## config.mk

```make
export PLATFORM = asap7
export DESIGN_NAME = core_seq_flat
export DESIGN_NICKNAME = d
export VERILOG_FILES = /design/src/rtl/core_pkg.sv /design/src/rtl/core_seq_if.sv /design/src/rtl/perf_counters.sv /design/src/rtl/core_seq.sv /design/src/flat_wrapper.sv
export SDC_FILE = /design/constraint.sdc
export NUM_CORES = 1
export LEC_CHECK = 0
export ABC_AREA = 1
export ABC_CLOCK_PERIOD_IN_PS = 580
export BUFFER_PORTS_ARGS = -buffer_cell BUFx4_ASAP7_75t_R
export CAP_MARGIN = 20
export CORE_ASPECT_RATIO = 1.2
export CORE_MARGIN = 1
export CORE_UTILIZATION = 45
export CORNER = WC
export DETAILED_ROUTE_END_ITERATION = 10
export PLACE_DENSITY = 0.74
export SYNTH_ARGS = -nofsm -noshare
export SYNTH_HDL_FRONTEND = slang
export SYNTH_HIERARCHICAL = 1
export SYNTH_MINIMUM_KEEP_SIZE = 0
export SYNTH_SLANG_ARGS = --single-unit
```

## constraint.sdc

```tcl
# times in ps, capacitances in fF
create_clock -name clk -period 580 [get_ports clk]
set_clock_uncertainty 5 [all_clocks]
set_input_delay 116 -clock clk [delete_from_list [all_inputs] [get_ports clk]]
set_output_delay 116 -clock clk [all_outputs]
set_load 5 [all_outputs]
```

## src/rtl/core_pkg.sv

```systemverilog
// Shared definitions for the core stage sequencer and the pipeline stages.
// Holds the state encodings, the PC step, the exec-latch bundle and the fault check.
package core_pkg;

    localparam logic [2:0] STATE_FETCH  = 3'd0;
    localparam logic [2:0] STATE_DECODE = 3'd1;
    localparam logic [2:0] STATE_EXEC   = 3'd2;
    localparam logic [2:0] STATE_MEM    = 3'd3;
    localparam logic [2:0] STATE_WB     = 3'd4;
    localparam logic [2:0] STATE_HALT   = 3'd5;

    localparam logic [31:0] PC_INC = 32'd4;

    typedef enum logic [2:0] {
        S_FETCH  = STATE_FETCH,
        S_DECODE = STATE_DECODE,
        S_EXEC   = STATE_EXEC,
        S_MEM    = STATE_MEM,
        S_WB     = STATE_WB,
        S_HALT   = STATE_HALT
    } state_t;

    typedef struct packed {
        logic        branch;
        logic [31:0] branch_addr;
        logic        mem_read;
        logic        mem_write;
        logic        reg_write;
    } exec_lat_t;

    // A load and store at once, or a branch to an unaligned target,
    // cannot be executed and stops the core.
    function automatic logic exec_fault(
        input logic       br,
        input logic [1:0] addr_lo,
        input logic       rd,
        input logic       wr
    );
        return (rd & wr) | (br & (addr_lo != 2'b00));
    endfunction

endpackage

```

## src/rtl/core_seq_if.sv

```systemverilog
// Memory handshake bundle between the sequencer and instruction/data memory.
// master = sequencer side (drives requests); slave = memory side.
interface core_seq_if;

    logic        imem_req;
    logic        imem_valid;
    logic [31:0] imem_rdata;
    logic        dmem_req;
    logic        dmem_we;
    logic        dmem_ready;

    modport master (
        output imem_req,
        input  imem_valid,
        input  imem_rdata,
        output dmem_req,
        output dmem_we,
        input  dmem_ready
    );

    modport slave (
        input  imem_req,
        output imem_valid,
        output imem_rdata,
        input  dmem_req,
        input  dmem_we,
        output dmem_ready
    );

endinterface

```

## src/rtl/perf_counters.sv

```systemverilog
// Cycle and retired-instruction counters, both wrapping at 2^32.
// Ports: clk, rst (sync high), count_en (cycle tick), retire (instr tick),
//        cycle_cnt, instret.
module perf_counters (
    input  logic        clk,
    input  logic        rst,
    input  logic        count_en,
    input  logic        retire,
    output logic [31:0] cycle_cnt,
    output logic [31:0] instret
);

    always_ff @(posedge clk) begin
        if (rst) begin
            cycle_cnt <= '0;
            instret   <= '0;
        end else begin
            if (count_en) begin
                cycle_cnt <= cycle_cnt + 32'd1;
            end
            if (retire) begin
                instret <= instret + 32'd1;
            end
        end
    end

endmodule

```

## src/rtl/core_seq.sv

```systemverilog
// Multi-cycle stage sequencer: owns pc, state code, exec latches and commit.
// Ports: clk, rst (sync high), mem_bus (imem/dmem handshake, master),
//        halt_in (DECODE), branch/branch_addr/mem_*_in/reg_write_in (EXEC),
//        state, pc, instr, reg_we, halted, err, cycle_cnt, instret.
module core_seq
    import core_pkg::*;
#(
    parameter logic [31:0] RESET_PC = 32'd0
) (
    input  logic        clk,
    input  logic        rst,
    core_seq_if.master  mem_bus,
    input  logic        halt_in,
    input  logic        branch,
    input  logic [31:0] branch_addr,
    input  logic        mem_read_in,
    input  logic        mem_write_in,
    input  logic        reg_write_in,
    output logic [2:0]  state,
    output logic [31:0] pc,
    output logic [31:0] instr,
    output logic        reg_we,
    output logic        halted,
    output logic        err,
    output logic [31:0] cycle_cnt,
    output logic [31:0] instret
);

    state_t      state_q;
    state_t      state_d;
    logic [31:0] pc_q;
    logic [31:0] instr_q;
    exec_lat_t   ex_q;
    logic        err_q;
    logic        fault;
    logic        mem_op;
    logic        run;

    assign fault  = exec_fault(branch, branch_addr[1:0],
                               mem_read_in, mem_write_in);
    assign mem_op = mem_read_in | mem_write_in;

    always_comb begin
        state_d = state_q;
        unique case (state_q)
            S_FETCH: begin
                if (mem_bus.imem_valid) begin
                    state_d = S_DECODE;
                end
            end
            S_DECODE: begin
                state_d = halt_in ? S_HALT : S_EXEC;
            end
            S_EXEC: begin
                if (fault) begin
                    state_d = S_HALT;
                end else if (mem_op) begin
                    state_d = S_MEM;
                end else begin
                    state_d = S_WB;
                end
            end
            S_MEM: begin
                if (mem_bus.dmem_ready) begin
                    state_d = S_WB;
                end
            end
            S_WB:    state_d = S_FETCH;
            S_HALT:  state_d = S_HALT;
            default: state_d = S_FETCH;
        endcase
    end

    always_ff @(posedge clk) begin
        if (rst) begin
            state_q <= S_FETCH;
            pc_q    <= RESET_PC;
            instr_q <= '0;
            ex_q    <= '0;
            err_q   <= 1'b0;
        end else begin
            state_q <= state_d;
            if (state_q == S_FETCH && mem_bus.imem_valid) begin
                instr_q <= mem_bus.imem_rdata;
            end
            if (state_q == S_EXEC) begin
                ex_q <= '{
                    branch:      branch,
                    branch_addr: branch_addr,
                    mem_read:    mem_read_in,
                    mem_write:   mem_write_in,
                    reg_write:   reg_write_in
                };
                if (fault) begin
                    err_q <= 1'b1;
                end
            end
            // pc moves only when leaving WB; the add wraps naturally.
            if (state_q == S_WB) begin
                pc_q <= ex_q.branch ? ex_q.branch_addr : pc_q + PC_INC;
            end
        end
    end

    // Strobes are forced low while rst is high so a reset that lands
    // mid-access or in WB never issues a request or a register write.
    assign run = ~rst;

    assign mem_bus.imem_req = run & (state_q == S_FETCH);
    assign mem_bus.dmem_req = run & (state_q == S_MEM)
                            & (ex_q.mem_read | ex_q.mem_write);
    assign mem_bus.dmem_we  = run & (state_q == S_MEM) & ex_q.mem_write;

    assign reg_we = run & (state_q == S_WB) & ex_q.reg_write;
    assign halted = run & (state_q == S_HALT);
    assign state  = state_q;
    assign pc     = pc_q;
    assign instr  = instr_q;
    assign err    = err_q;

    perf_counters u_perf (
        .clk       (clk),
        .rst       (rst),
        .count_en  (state_q != S_HALT),
        .retire    (state_q == S_WB),
        .cycle_cnt (cycle_cnt),
        .instret   (instret)
    );

endmodule

```

## src/flat_wrapper.sv

```systemverilog
// flat-port wrapper written by rule: the top's interface ports become plain ports
module core_seq_flat import core_pkg::*;
#(
    parameter logic [31:0] RESET_PC = 32'd0
)
  (clk, rst, halt_in, branch, branch_addr, mem_read_in, mem_write_in, reg_write_in, state, pc, instr, reg_we, halted, err, cycle_cnt, instret, mem_bus_imem_req, mem_bus_imem_valid, mem_bus_imem_rdata, mem_bus_dmem_req, mem_bus_dmem_we, mem_bus_dmem_ready);
  core_seq_if mem_bus_i ();
  input  logic clk;
  input  logic rst;
  input  logic halt_in;
  input  logic branch;
  input  logic [31:0] branch_addr;
  input  logic mem_read_in;
  input  logic mem_write_in;
  input  logic reg_write_in;
  output logic [2:0] state;
  output logic [31:0] pc;
  output logic [31:0] instr;
  output logic reg_we;
  output logic halted;
  output logic err;
  output logic [31:0] cycle_cnt;
  output logic [31:0] instret;
  output wire logic [$bits(mem_bus_i.imem_req)-1:0] mem_bus_imem_req;
  input wire logic [$bits(mem_bus_i.imem_valid)-1:0] mem_bus_imem_valid;
  input wire logic [$bits(mem_bus_i.imem_rdata)-1:0] mem_bus_imem_rdata;
  output wire logic [$bits(mem_bus_i.dmem_req)-1:0] mem_bus_dmem_req;
  output wire logic [$bits(mem_bus_i.dmem_we)-1:0] mem_bus_dmem_we;
  input wire logic [$bits(mem_bus_i.dmem_ready)-1:0] mem_bus_dmem_ready;
  assign mem_bus_imem_req = mem_bus_i.imem_req;
  assign mem_bus_i.imem_valid = mem_bus_imem_valid;
  assign mem_bus_i.imem_rdata = mem_bus_imem_rdata;
  assign mem_bus_dmem_req = mem_bus_i.dmem_req;
  assign mem_bus_dmem_we = mem_bus_i.dmem_we;
  assign mem_bus_i.dmem_ready = mem_bus_dmem_ready;
  core_seq #(.RESET_PC(RESET_PC)) u_core (.clk(clk), .rst(rst), .mem_bus(mem_bus_i), .halt_in(halt_in), .branch(branch), .branch_addr(branch_addr), .mem_read_in(mem_read_in), .mem_write_in(mem_write_in), .reg_write_in(reg_write_in), .state(state), .pc(pc), .instr(instr), .reg_we(reg_we), .halted(halted), .err(err), .cycle_cnt(cycle_cnt), .instret(instret));
endmodule
```

==> qor.yml, run 1 <==
status: "completed"
clock_sinks: 168
clkLatencyLatePin_ps: 130
hold_viol: 0
critPathLaunchType: "register"
synth_seq_cells: 168
slew_viol_final: 0
r2r-start: "u_core/state[2]$_SDFFE_PP0P_"
final_util_pct: 54.0
tightest_slew_ps: 238
gr-total-overflow: 0
reg2regPathDepth: 8
cp_slowest_stage_delay_ps: 93
max_freq_ghz: 1.78
worst-path-buf-inv: 3
grt_pass1_wl_mm: 4.99
vias: 10377
syn_area_um2: 150
synth_top_area_share_pct: 32.7
hold_path.class: "in -> reg"
register_area_um2: 49.0
start_util_pct: 45.8
cts_buffers: 17
synthTopCellsByArea: "DFFHQNx1 33%, NAND2x1 8.7%, NOR2x1 8.6%, OA21x2 6.0%, INVx1 5.6%"
clkTransAtPathRegs_ps: 28
coreArea_um2: 327
dieArea_um2: 410
drv_cap: 0
fillers: 1714
final.setup.tns_ps: 0
multi_input_comb_area_um2: 84.4
grt_use_total_pct: 9.48
p_leak_nw: 2470
ys_warn_count: 34
p_total_mw: 0.680
viasPerCell: 6.58
cts_tree: "built"
netlist_instances: 1262
wire_per_inst_um: 2.01
ios: 210
synthesis.nets: 1335
holdPathEnd: "u_core/ex_q[19]$_SDFFE_PP0P_"
worst_path_max_delay_cell: "DFFHQNx1"
crit_required_ps: 459
clockBufferDepth: 2
fin_ws_ps: 18.5
finish.instance_area_um2: 177
cp.arrival_ps: 440
grt_pass1_vias: 10169
min_period_ps: 561
dp_hpwl_mm: 2.47
grt_max_degree: 47
finalCritPeriodShare_pct: 96.8
nets: 1492
ir_drop_mv: 2.02
path_max_fanout: 18
syn_avg_cell_area_um2: 0.119
finalSetupViolations: 0
reg2reg_to: "u_core/u_perf/cycle_cnt[18]$_SDFFE_PP0P_"
drt_iter0_markers: 162
relSlewSlack_pct: 25.6
drive_gt1_share_pct: 36.8
dpl_cell_area_um2: 170
place_congestion: 0.565
antennaDiodeCount: 0
power_density_mw_per_mm2: 3850
ys_seq_area_share_pct: 32.7
synth_top_area_cell: "DFFHQNx1"
path_class: "reg -> out"
rsz0062_at_grt: "no"
synth_cell_types: 35
end_kind: "output pin"
r2r_slack_ps: 106
num_rows: 73
syn2layout_area_growth_pct: 17.9
fp.dieH_um: 22.0
ant_nets: 0
worstHoldPathCells: 2
drc: 0
htree_levels: 4
hold_path.startpoint: "branch_addr[16]"
port_buffers: 209
first_pass_iters: 4
cts-root-buf: "BUFx4"
crit_family: "buffers and inverters"
dp_worst_setup_slack_ps: 117
path_cells: "INVx3, AND3x2, BUFx10, AND3x1, BUFx4"
die_w_um: 18.7
wirelength_mm: 3.17
[metrics by stage]
step / instances / hold WS (ps)
3_3_place_gp: 1543 / 94.1
2_1_floorplan: 1262 / 90.6
4_1_cts: 1576 / 21.5
3_5_place_dp: 1543 / 94.7
5_1_grt: 1578 / 15.1
6_report: 1578 / 27.0
[cell usage in the layout (no fill, tap or decap), types with 21 or more instances in the layout]
cell	count
BUFx4	211
INVx1	190
DFFHQNx1	168
NAND2x1	149
NOR2x1	148
OA21x2	88
OAI21x1	55
AND2x2	44
AND3x1	38
OA211x2	38
AOI21x1	38
AO21x1	37
NOR2x2	34
NAND2x2	26
NAND3x1	21
[worst max path at each step]
stage | start | to | slack [ps] | cells past startpoint
2_1_floorplan | u_core/state[2]$_SDFFE_PP0P_ | u_core/u_perf/instret[6]$_SDFFE_PP0P_ | 90 | 10
3_3_place_gp | rst | u_core/ex_q[23]$_SDFFE_PP0P_ | 117 | 5
3_5_place_dp | rst | u_core/ex_q[24]$_SDFFE_PP0P_ | 117 | 5
4_1_cts | u_core/state[2]$_SDFFE_PP0P_ | reg_we | 4 | 5
5_1_grt | u_core/state[2]$_SDFFE_PP0P_ | reg_we | 0.2 | 5
6_report | u_core/state[2]$_SDFFE_PP0P_ | reg_we | 19 | 5
[cell families after synthesis]
| kind of cell | after synthesis | share of synthesized area [%] |
|---|---|---|
| flip-flops | 168 | 32.7 |
| AND/OR/NAND/NOR | 513 | 35.0 |
| XOR/XNOR | 1 | 0.107 |
| buffers and inverters | 295 | 11.0 |
| AO/OA/AOI/OAI | 285 | 21.2 |
[flip-flops by register name, indices dropped and copies added, names as in the netlist]
register,flops
u_core/state,3
u_core/u_perf/instret,32
u_core/ex_q,36
u_core/pc,32
u_core/instr,32
u_core/u_perf/cycle_cnt,32
u_core/err,1
[final cells by class]
| class | instances | area share, % |
|---|---|---|
| inverter | 209 | 5.39 |
| timing repair buffer | 224 | 13.0 |
| tap | 146 | 2.41 |
| clock buffer | 21 | 2.56 |
| sequential | 168 | 27.8 |
| clock inverter | 11 | 1.12 |
| multi-input combinational | 799 | 47.8 |
[where the power goes]
group / internal, mW / switching [mW] / total [mW]
combinational: 0.0558 / 0.0645 / 0.122
clock: 0.139 / 0.116 / 0.255
sequential: 0.294 / 0.00867 / 0.303
[metal layers]
metal	global-route usage [%]	vias to the layer above	routed length [um]
M6	0	0	0
M4	3.67	127	276
M3	19.8	512	1570
M2	19.8	5469	1190
M7	0	-	0
M5	2.92	0	133
M1	-	4269	-
[cell usage after synthesis, drive strengths merged]
master	n
NOR2	182
INV	209
NAND3	24
AND3	41
OA211	38
OAI21	55
NOR3	18
AO22	2
BUF	86
OR3	12
DFFHQN	168
AND2	53
AOI211	7
XOR2	1
AOI22	16
NAND2	175
AOI21	38
AO21	41
OA21	88
OR2	2
AND4	6
[repair_timing]
item	4_1_cts	5_1_grt
cloned	0	1
hold buffers	0	0
resized for setup	1	3
setup buffers	1	1
setup endpoints to repair	1	2
No activity file was read; power rests on OpenSTA's default activity.
==> inputs of run 2 (changes only) <==
ABC_CLOCK_PERIOD_IN_PS = 560   (was 580)
SYNTH_HIERARCHICAL = not set   (was 1)
SYNTH_MINIMUM_KEEP_SIZE = not set   (was 0)
clock period = 560 ps   (was 580 ps; I/O delays follow)
==> run 2 against run 1 <==
Effect of this change: combinational power down 5%; sequential cell count unchanged; sequential share of layout area up 2.0 points; clock power increased by 5%; worst hold slack worse by 1.3 ps.
==> qor.yml, run 2 <==
finalCritPeriodShare_pct: 96.0
nets: 1420
final.setup.tns_ps: 0
path_class: "reg -> out"
hold_viol: 0
power_density_mw_per_mm2: 4220
drive_gt1_share_pct: 33.8
gr-total-overflow: 0
ys.flop_type: "DFFHQNx1"
rsz0062_at_grt: "no"
p_leak_nw: 2370
slew_viol_final: 0
drt_iter0_markers: 130
cts-root-buf: "BUFx4"
synth_most_common_cell: "INVx1"
num_rows: 70
r2r_slack_ps: 58
ir_drop_mv: 1.99
clkLatencyLatePin_ps: 127
finalSetupViolations: 0
wire_per_inst_um: 2.02
ios: 210
critPathLaunchType: "register"
relSlewSlack_pct: 31.5
largest_reg_flops: 36
antennaDiodeCount: 0
ys_warn_count: 1
die_w_um: 18.0
synth_cell_types: 32
htree_levels: 4
path_max_fanout: 6
hold_path.class: "in -> reg"
first_pass_iters: 4
synthesis.nets: 1266
synthTopCellsByArea: "DFFHQNx1 35%, NAND2x1 9.0%, NOR2x1 7.8%, OA21x2 6.7%, INVx1 6.1%"
final_common_cell: "BUFx4"
clkTransAtPathRegs_ps: 28
wl_m3_mm: 1.41
coreArea_um2: 302
drc: 0
m4_length_um: 309
dp_hpwl_mm: 2.32
clock_sinks: 168
fp.dieH_um: 21.2
min_period_ps: 538
synth_seq_cells: 168
end_kind: "output pin"
ys_seq_area_share_pct: 35.3
synth_top_area_share_pct: 35.3
ant_nets: 0
grt_max_degree: 54
cts_buffers: 17
cts_tree: "built"
port_buffers: 209
syn_area_um2: 139
syn_avg_cell_area_um2: 0.116
drt-m2-wl_mm: 1.18
synth_top_area_cell: "DFFHQNx1"
grt_use_total_pct: 9.61
grt_pass1_wl_mm: 4.81
async_reset_ff_share_pct: 0
viasPerCell: 6.71
status: "completed"
clockBufferDepth: 2
cp.arrival_ps: 421
crit_required_ps: 443
start_util_pct: 45.9
netlist_instances: 1193
grt_pass1_vias: 9617
final_util_pct: 54.5
vias: 10064
regMostFlops: "u_core.ex_q"
drv_cap: 0
fillers: 1633
tightest_slew_ps: 219
wirelength_mm: 3.03
final_cell_mix: "210 x BUFx4, 191 x INVx1, 167 x DFFHQNx1"
dieArea_um2: 383
syn2layout_area_growth_pct: 18.8
max_freq_ghz: 1.86
place_congestion: 0.570
synth_commonest_cells: "192 x INVx1, 168 x DFFHQNx1, 142 x NAND2x1"
run 2: cell types whose count changed after synthesis, moves of 11 or more:
cell     delta
NOR3x1     -12
BUFx2      +11
NAND2x2    -22
AOI21x1    +18
NOR2x2     -30
AND3x1     +26
NOR2x1     -24
run 2: cells by family after synthesis:
logic type | Yosys count | synth area share [%]
and+or+nand+nor | 432 | 29.1
AOI/OAI and AO/OA | 300 | 23.9
buffers and inverters | 291 | 11.4
DFF | 168 | 35.3
xor gates and xnor gates | 2 | 0.231
run 2: worst paths after layout:
kind / start / to / depth (start not counted)
setup / recovery: u_core.state[0]$_SDFFE_PP0P_ / halted / 6
hold / removal: branch_addr[12] / u_core.ex_q[15]$_SDFFE_PP0P_ / 2
setup reg to reg: u_core.state[2]$_SDFFE_PP0P_ / u_core.pc[18]$_SDFFE_PP0P_ / 8
hold reg to reg: u_core.u_perf.cycle_cnt[9]$_SDFFE_PP0P_ / u_core.u_perf.cycle_cnt[9]$_SDFFE_PP0P_ / 1
run 2: power by group:
group | total, mW | switching (mW) | internal (mW)
registers | 0.311 | 0.00866 | 0.302
clock network | 0.268 | 0.109 | 0.159
logic | 0.116 | 0.0609 | 0.0538
total | 0.696 | 0.178 | 0.515
run 2: area by class of cell:
| class | count | area [um^2] | share of cell area [%] |
|---|---|---|---|
| multi-input cells | 734 | 73.8 | 44.8 |
| flip-flops and latches | 168 | 49.0 | 29.8 |
| repair buffers | 225 | 22.7 | 13.8 |
| inverters | 201 | 9.08 | 5.52 |
| clock buffers | 26 | 5.29 | 3.21 |
| well taps | 140 | 4.08 | 2.48 |
| clock inverters | 6 | 0.744 | 0.452 |
run 2: metrics by stage:
stage | hold WS (ps) | std cells | total power [mW] | cell area, um^2 | setup WS, ps
final | 25.7 | 1500 | 0.696 | 165 | 22.4
after global routing | 16.6 | 1500 | 0.714 | 165 | 2.67
after CTS | 23.1 | 1500 | 0.700 | 165 | 16.8
after detailed placement | 82.6 | 1465 | 0.437 | 158 | 94.4
after global placement | 81.2 | 1465 | 0.436 | 158 | 103
after floorplan | 78.7 | 1193 | 0.411 | 139 | 61.7
run 2: worst max-delay path: stages (launching register included):
cell and delay (ps):
DFFHQNx1 82, BUFx3 35, INVx3 14, NAND2x1 30
NOR2x2 44, AND2x2 43, BUFx4 47
run 2: repair_timing:
item	CTS	global route
gates resized for setup	1	0
hold buffers	0	0
setup endpoints to repair	1	0
hold endpoints to repair	0	0
setup buffers	3	0
run 2: per-layer routing:
metal	part of all wire, %	global-route usage [%]
M5	4.4	3.32
M7	0	0
M2	39	21.1
M6	0	0
M4	10	4.47
M3	47	18.3
==> inputs of run 3 (changes only) <==
CORE_ASPECT_RATIO = 0.5   (was 1.2)
==> run 3 against run 2 <==
Effect of this change: clock-buffer cell count decreased by 2; combinational power barely moved; die area is 1.0% higher; worst hold slack better by 14 ps; sequential share of layout area down 0.35 points; via count up 2.2%; non-clock buffer count is 3 lower; cell area is 1.2% higher; wire length grew 3.8%; register-to-register slack better by 7 ps; critical path type unchanged.
==> qor.yml, run 3 (same netlist as run 2, synthesis figures left out) <==
holdPathEnd: "u_core.ex_q[27]$_SDFFE_PP0P_"
ios: 210
rsz0062_at_grt: "no"
largest_reg_flops: 36
vias: 10283
slew_viol_final: 0
power_density_mw_per_mm2: 4850
drv_cap: 0
status: "completed"
clockBufferDepth: 2
coreArea_um2: 301
cp.arrival_ps: 409
grt-busiest-layer: "M3"
final_common_cell: "BUFx4"
finalSetupViolations: 0
regMostFlops: "u_core.ex_q"
grt_pass1_vias: 9926
p_total_mw: 0.807
crit_required_ps: 443
worst-path-buf-inv: 2
p_leak_nw: 2440
hold_path.startpoint: "branch_addr[24]"
drive_gt1_share_pct: 33.7
globalRoutem3Util_pct: 20.5
drc: 0
path_class: "reg -> out"
reg2reg_to: "u_core.pc[14]$_SDFFE_PP0P_"
fp.dieH_um: 14.4
place_congestion: 0.568
clock_sinks: 168
grt_pass1_wl_mm: 4.92
path_cells: "INVx3, NAND2x1, NOR2x2, AND2x2, BUFx4"
gr-total-overflow: 0
grt_max_degree: 54
hold_viol: 0
relSlewSlack_pct: 29.4
fin_ws_ps: 34.2
wirelength_mm: 3.14
port_buffers: 209
dp_worst_setup_slack_ps: 94.5
max_freq_ghz: 1.90
finalCritPeriodShare_pct: 93.9
cts_buffers: 17
die_w_um: 26.8
ir_drop_mv: 2.61
worst_path_max_delay_cell: "DFFHQNx1"
viasPerCell: 7.10
tightest_slew_ps: 226
final.setup.tns_ps: 0
r2r-start: "u_core.state[0]$_SDFFE_PP0P_"
end_kind: "output pin"
path_max_fanout: 6
dp_hpwl_mm: 2.42
syn2layout_area_growth_pct: 20.2
first_pass_iters: 4
start_util_pct: 46.0
hold_path.class: "in -> reg"
hold_ws_ps: 39.3
grtUsagem4_pct: 3.25
htree_levels: 4
final_cells: 1448
use_m2_pct: 20.0
crit_family: "simple AND/OR/NAND/NOR gates"
cts-root-buf: "BUFx8"
cp_slowest_stage_delay_ps: 100
nets: 1418
num_rows: 45
critPathLaunchType: "register"
antennaDiodeCount: 0
r2r_slack_ps: 64
grt_use_total_pct: 9.84
drt_iter0_markers: 201
final_cell_mix: "209 x BUFx4, 191 x INVx1, 167 x DFFHQNx1"
worstHoldPathCells: 2
dp_cells: 1414
min_period_ps: 526
dieArea_um2: 387
reg2regPathDepth: 8
ant_nets: 0
wire_per_inst_um: 2.17
cts_tree: "built"
clkLatencyLatePin_ps: 116
clkTransAtPathRegs_ps: 22
run 3: cell count changes in the layout (fill, tap and decap cells not counted), moves of 3 or more:
cell and delta:
BUFx3 -3, BUFx2 -4, BUFx16f +16, BUFx10 -16, INVx3 -3
run 3: cell type report:
cell class / instances / area (um^2)
Inverter: 201 / 9.13
Fill cell: 1541 / 135
Timing Repair inverter: 1 / 0.0875
Sequential cell: 168 / 49.0
Timing Repair Buffer: 222 / 22.5
Tap cell: 90 / 2.62
Multi-Input combinational cell: 734 / 73.8
Clock inverter: 8 / 1.75
Clock buffer: 24 / 7.77
run 3: report_power, final:
part	switching [mW]	internal, mW	total, mW
clock network	0.132	0.245	0.377
registers	0.00887	0.303	0.313
logic	0.0622	0.0534	0.117
run 3: stage by stage:
stage	cell area (um^2)	util, %
after CTS	167	55.3
after global placement	157	52.1
after floorplan	139	-
after global routing	167	55.3
final	167	55.3
after detailed placement	157	52.1
run 3: how the worst max path moves through the flow:
stage                            startpoint      to  slack [ps]  cells past startpoint
6_report       u_core.state[0]$_SDFFE_PP0P_  halted          34                      5
5_1_grt        u_core.state[0]$_SDFFE_PP0P_  halted          21                      5
4_1_cts        u_core.state[0]$_SDFFE_PP0P_  reg_we          34                      5
3_5_place_dp   u_core.state[2]$_SDFFE_PP0P_  reg_we          95                      5
3_3_place_gp   u_core.state[2]$_SDFFE_PP0P_  reg_we         100                      5
2_1_floorplan  u_core.state[2]$_SDFFE_PP0P_  reg_we          62                      6
run 3: metal layers:
layer	vias to the layer above	wire, um	part of all wire [%]
M1	4093	-	-
M2	5446	1140	36
M3	524	1570	50
M4	220	228	7.3
M5	0	203	6.5
M6	0	0	0
M7	-	0	0
run 3: what timing repair did:
item                                    4_1_cts  5_1_grt
endpoints found under the setup margin        1        0
hold buffers                                  0        0
gates resized for setup                       3        0
setup buffers                                 1        0
